`config.mk`:
```
export PLATFORM = ihp-sg13g2
export DESIGN_NAME = acondicionador_entradas
export DESIGN_NICKNAME = d
export VERILOG_FILES = /design/src/rtl/acondicionador_entradas_pkg.sv /design/src/rtl/acondicionador_entradas_antirrebote_canal.sv /design/src/rtl/acondicionador_entradas.sv
export SDC_FILE = /design/constraint.sdc
export NUM_CORES = 1
export LEC_CHECK = 0
export BUFFER_PORTS_ARGS = -buffer_cell sg13g2_buf_2
export CAP_MARGIN = 20
export CORE_UTILIZATION = 30
export DETAILED_ROUTE_END_ITERATION = 10
export PLACE_DENSITY_LB_ADDON = 0.3
export SLEW_MARGIN = 25
export SYNTH_ARGS = -nofsm -noshare
export SYNTH_HDL_FRONTEND = slang
export SYNTH_SLANG_ARGS = --single-unit
```
`constraint.sdc`:
```
create_clock -name clk -period 0.9 [get_ports clk]
set_clock_uncertainty 0.05 [all_clocks]
set_input_delay 0.09 -clock clk [delete_from_list [all_inputs] [get_ports clk]]
set_output_delay 0.09 -clock clk [all_outputs]
set_load 0.02 [all_outputs]
```
`src/rtl/acondicionador_entradas_pkg.sv`:
```
// Shared definitions for the input-conditioning stage: per-channel
// debounce state encodings, default debounce length and a level decoder.
package acondicionador_entradas_pkg;

  localparam logic [1:0] ST_LO   = 2'b00;
  localparam logic [1:0] WAIT_HI = 2'b01;
  localparam logic [1:0] ST_HI   = 2'b10;
  localparam logic [1:0] WAIT_LO = 2'b11;

  localparam int N_DEB_DEF = 16;

  // The encoding puts the Moore output level in bit 1 (ST_HI, WAIT_LO).
  function automatic logic nivel_de(input logic [1:0] st);
    return st[1];
  endfunction

endpackage

```
`src/rtl/acondicionador_entradas_antirrebote_canal.sv`:
```
// One debounce channel: 2-flop synchroniser followed by a 4-state FSM
// with a hold counter. The output level and change strobe are registered
// together with the state.
module antirrebote_canal
  import acondicionador_entradas_pkg::*;
#(
  parameter int N_DEB = N_DEB_DEF
) (
  input  logic       clk,
  input  logic       rst,
  input  logic       raw,
  output logic       level,
  output logic       chg,
  output logic [1:0] state
);

  localparam int W_CNT = $clog2(N_DEB + 1);
  localparam logic [W_CNT-1:0] CNT_UNO = W_CNT'(1);
  localparam logic [W_CNT-1:0] CNT_FIN = W_CNT'(N_DEB - 1);

  logic             s1_q, s1_d;
  logic             s2_q, s2_d;
  logic [1:0]       st_q, st_d;
  logic [W_CNT-1:0] cnt_q, cnt_d;
  logic             level_q, level_d;
  logic             chg_q, chg_d;

  // Next-state logic: synchroniser shift, debounce FSM and hold counter.
  always_comb begin
    s1_d  = raw;
    s2_d  = s1_q;
    st_d  = st_q;
    cnt_d = cnt_q;
    chg_d = 1'b0;
    case (st_q)
      ST_LO: begin
        if (s2_q) begin
          st_d  = WAIT_HI;
          cnt_d = CNT_UNO;
        end
      end
      WAIT_HI: begin
        if (!s2_q) begin
          st_d  = ST_LO;
          cnt_d = '0;
        end else if (cnt_q == CNT_FIN) begin
          st_d  = ST_HI;
          cnt_d = '0;
          chg_d = 1'b1;
        end else begin
          cnt_d = cnt_q + CNT_UNO;
        end
      end
      ST_HI: begin
        if (!s2_q) begin
          st_d  = WAIT_LO;
          cnt_d = CNT_UNO;
        end
      end
      WAIT_LO: begin
        if (s2_q) begin
          st_d  = ST_HI;
          cnt_d = '0;
        end else if (cnt_q == CNT_FIN) begin
          st_d  = ST_LO;
          cnt_d = '0;
          chg_d = 1'b1;
        end else begin
          cnt_d = cnt_q + CNT_UNO;
        end
      end
      default: begin
        st_d  = ST_LO;
        cnt_d = '0;
      end
    endcase
    // Level follows the next state so it updates on the same edge.
    level_d = nivel_de(st_d);
  end

  // State registers; reset aborts any pending transition silently.
  always_ff @(posedge clk) begin
    if (rst) begin
      s1_q    <= 1'b0;
      s2_q    <= 1'b0;
      st_q    <= ST_LO;
      cnt_q   <= '0;
      level_q <= 1'b0;
      chg_q   <= 1'b0;
    end else begin
      s1_q    <= s1_d;
      s2_q    <= s2_d;
      st_q    <= st_d;
      cnt_q   <= cnt_d;
      level_q <= level_d;
      chg_q   <= chg_d;
    end
  end

  assign level = level_q;
  assign chg   = chg_q;
  assign state = st_q;

endmodule

```
`src/rtl/acondicionador_entradas.sv`:
```
// Input conditioning for the A/B pattern FSM: two independent debounce
// channels and a combined debug state bus.
module acondicionador_entradas
  import acondicionador_entradas_pkg::*;
#(
  parameter int N_DEB = N_DEB_DEF
) (
  input  logic       clk,
  input  logic       rst,
  input  logic       a_raw,
  input  logic       b_raw,
  output logic       A,
  output logic       B,
  output logic       a_chg,
  output logic       b_chg,
  output logic [3:0] estado_depurado
);

  logic [1:0] st_a, st_b;

  antirrebote_canal #(.N_DEB(N_DEB)) u_canal_a (
    .clk   (clk),
    .rst   (rst),
    .raw   (a_raw),
    .level (A),
    .chg   (a_chg),
    .state (st_a)
  );

  antirrebote_canal #(.N_DEB(N_DEB)) u_canal_b (
    .clk   (clk),
    .rst   (rst),
    .raw   (b_raw),
    .level (B),
    .chg   (b_chg),
    .state (st_b)
  );

  assign estado_depurado = {st_b, st_a};

endmodule

```
==> reports/metrics.csv <==
stage,metric,value,unit
critical_path,worst path bufs/invs,0,
logic_synthesis,Yosys cell types,19,
route,wire per inst,17.8,um
sta,max-fanout violation count,0,
critical_path,Worst Reg2Reg Path Length in Cells,4,
global_routing,gr ovfl total,0,
clock_tree,Clock Path Buffers,2,
global_routing,global routing usage on Metal2,8.72,%
logic_synthesis,Yosys top cell area share,59.2,%
cells_and_area,ant diodes,0,
sta,final setup fails,0,
critical_path,"delay-heaviest family, CP",simple AND/OR/NAND/NOR gates,
clock_tree,CTS H-Tree Depth,2,
route,Metal4 WL,23,um
cells_and_area,layout cell share with drive strength beyond 1,18.0,%
critical_path,Worst Path Max Fanout,4,
flow_run,Max Cap Viol,0,
global_routing,largest net degree at the start of global routing,9,
global_routing,All-Layer GR Usage,3.27,%
global_routing,antenna violations before repair,0,
logic_synthesis,YS warnings,1,
sta,RSZ-0062 raised after global routing,yes,
global_routing,grt Metal4 use,0,%
clock_tree,CTS tree,done,
critical_path,WP data arrival,0.90,ns
pwr,LEAKAGE,0.200,uW
cells_and_area,nets,153,
sta,fin crit period,0.868,ns
sta,WHS,0.0236,ns
die,Die Area,0.0119,mm^2
logic_synthesis,Post-Syn Area per Cell,17.4,um^2
critical_path,slowest cell delay on critical path,0.19,ns
logic_synthesis,Post-Synthesis Cell Area,0.00165,mm^2
pwr,Power Density,802,mW/mm^2
critical_path,kind of critical path,flop to flop,
clock_tree,CTS root buf,buf_4,
sta,Max Clk Rate,1150,MHz
logic_synthesis,"Seq/Total Area, Yosys",59.2,%
die,number of tapcells,0,
critical_path,critical path capture point type,flop,
sta,fin. max-slew vios,0,
global_routing,vias in the first global route,759,
pwr,sw power,252,uW
route,total number of vias,757,
logic_synthesis,#FFs+latches synth,20,
route,wire length on Metal2,1.59,mm
route,DRC errors left,0,
pwr,combinational share of power,3.8,%
route,routed wl Metal3,1.06,mm
pwr,maximum vdd ir drop,3.81,mV
critical_path,Worst R2R End,u_canal_b.state[1],
die,core area,0.00531,mm^2
sta,final worst path period share,96.5,%
sta,Fin Setup TNS,0,ns
clock_tree,# clock sinks,20,
placed_design,half-perimeter wire length after placement,2.01,mm
critical_path,CP max-delay cell,dfrbpq_1,
placed_design,buffers added on ports,11,
global_routing,busiest grt layer,Metal2,
critical_path,crit start category,flop,
pwr,P_int,1480,uW
critical_path,stages on the worst setup path,4,
route,drt total wl,2.67,mm
route,Vias/cell,5.05,
sta,Worst slew margin,93.2,%
outcome,outcome,completed,
placed_design,routability cong.,0.453,
pwr,Flop pwr share,70.3,%
sta,Hold Fails Final Rpt,0,
route,ANT nets after route,0,
die,Die Y,109,um
die,initial core utilization,31.2,%
min_path,worst hold path depth,2,
clock_tree,Worst-Skew Late Latency,0.19,ns
min_path,min-delay worst type,input port to flop,
critical_path,worst reg-to-reg setup slack,0.03,ns
sta,Slew @ Worst Pin,0.171,ns
clock_tree,Clock transition at path regs,0.04,ns
global_routing,first-pass GRT wire length,4.23,mm
global_routing,Metal3 usage,4.90,%
logic_synthesis,leading area contributor after synthesis,dfrbpq_1,
die,IO Pins,12,
die,Die Span X,109,um
min_path,hold path endpoint,u_canal_b.cnt_q[2],
clock_tree,cts bufs inserted,5,
pwr,sw frac,14.5,%
logic_synthesis,cells after synthesis,95,
critical_path,CP required,0.93,ns
pwr,Clk pwr share,25.9,%
route,Iter 0 DRT Violations,24,
cells_and_area,area added between synthesis and finish,30.9,%
critical_path,critical-path cell list,nand4_1 > nor3_2 > nand2b_1 > a21oi_1,
critical_path,reg-to-reg startpoint,u_canal_b.cnt_q[1],
min_path,min-delay src,rst,
logic_synthesis,Area contributors post-synth,"dfrbpq_1 (59%), nor3_1 (4.9%), a21oi_1 (4.4%)",
route,Initial DRT Pass Iterations,4,
die,Site Rows,19,
pwr,Overall Power,1740,uW
==> stage by stage <==
stage | util (%) | setup slack [ns] | instances | cell area [um^2]
floorplan | - | 0.0144 | 114 | 1790
CTS | 40.0 | 0.0310 | 147 | 2120
finish | 40.8 | 0.0315 | 150 | 2170
detailed placement | 37.3 | -0.000502 | 137 | 1980
global placement | 37.3 | 0.0146 | 137 | 1980
global route | 40.8 | -0.0414 | 150 | 2170
==> routing by layer <==
layer | part of all wire, % | vias to the layer above
Metal1 | - | 418
Metal2 | 60 | 333
Metal3 | 40 | 6
Metal4 | 0.86 | 0
Metal5 | 0 | -
==> cells in the mapped netlist <==
| master | n |
|---|---|
| a21oi_1 | 8 |
| a22oi_1 | 3 |
| and2_1 | 2 |
| nand2b_1 | 2 |
| nor2_1 | 9 |
| nor2b_1 | 7 |
| nand3b_1 | 1 |
| dfrbpq_1 | 20 |
| nand2_1 | 6 |
| nand4_1 | 2 |
| nand3_1 | 4 |
| xnor2_1 | 5 |
| tiehi | 1 |
| buf_1 | 4 |
| inv_1 | 6 |
| nor2_2 | 1 |
| xor2_1 | 2 |
| o21ai_1 | 3 |
| nor3_1 | 9 |
==> state kept, by name, summed over array words and instances, names as in the netlist <==
signal	count
u_canal_a.state	2
u_canal_b.state	2
u_canal_a.cnt_q	5
u_canal_b.chg	1
u_canal_a.s2_q	1
u_canal_a.chg	1
u_canal_a.s1_q	1
u_canal_b.cnt_q	5
u_canal_b.s1_q	1
u_canal_b.s2_q	1
==> worst max path at each step <==
stage,startpoint,to,slack (ns)
2_1_floorplan,u_canal_a.state[1],u_canal_a.cnt_q[1],0.01
3_3_place_gp,u_canal_a.cnt_q[3],u_canal_a.state[1],0.01
3_5_place_dp,u_canal_b.cnt_q[0],u_canal_b.state[1],-0.0005
4_1_cts,u_canal_b.state[1],u_canal_b.cnt_q[4],0.03
5_1_grt,u_canal_b.state[1],u_canal_b.cnt_q[4],-0.04
6_report,u_canal_b.cnt_q[1],u_canal_b.state[1],0.03
==> logic make-up after synthesis <==
logic type	after synthesis	synth area share (%)
other	1	0.439
buffers and inverters	10	3.73
flip-flops	20	59.2
XOR/XNOR	7	6.14
AND/OR/NAND/NOR	43	22.5
AO/OA/AOI/OAI	14	8.00
==> placed cells by master (no fill, tap or decap), drive strengths merged <==
cell type    instances
a21oi                8
a22oi                3
and2                 2
buf                 38
dfrbpq              20
dlygate4sd3          2
inv                  6
nand2                6
nand2b               2
nand3                4
nand3b               1
nand4                2
nor2                10
nor2b                7
nor3                 9
o21ai                3
tiehi               20
xnor2                5
xor2                 2
==> power by group through the flow <==
stage,registers [uW],logic [uW],clock network [uW]
final,1220,66.3,449
after global routing,1220,74.9,496
after CTS,1220,61.9,459
after detailed placement,1240,56.6,0
after global placement,1240,55.2,0
after floorplan,1240,32.9,0
==> layout make-up <==
class	count	area (um^2)
fill	353	3140
sequential	20	983
multi-input combinational	64	633
timing repair buffer	32	276
tie	20	145
clock buffer	8	94.3
inverter	6	34.5
==> repair_timing <==
| item | 4_1_cts | 5_1_grt |
|---|---|---|
| gates resized for setup | 2 | 7 |
| setup buffers | 0 | 3 |
| setup endpoints to repair | 2 | 11 |
| hold endpoints to repair | 2 | 0 |
| hold buffers | 2 | 0 |
| pin swaps | 0 | 5 |
Power figures use the tool's default switching activity.
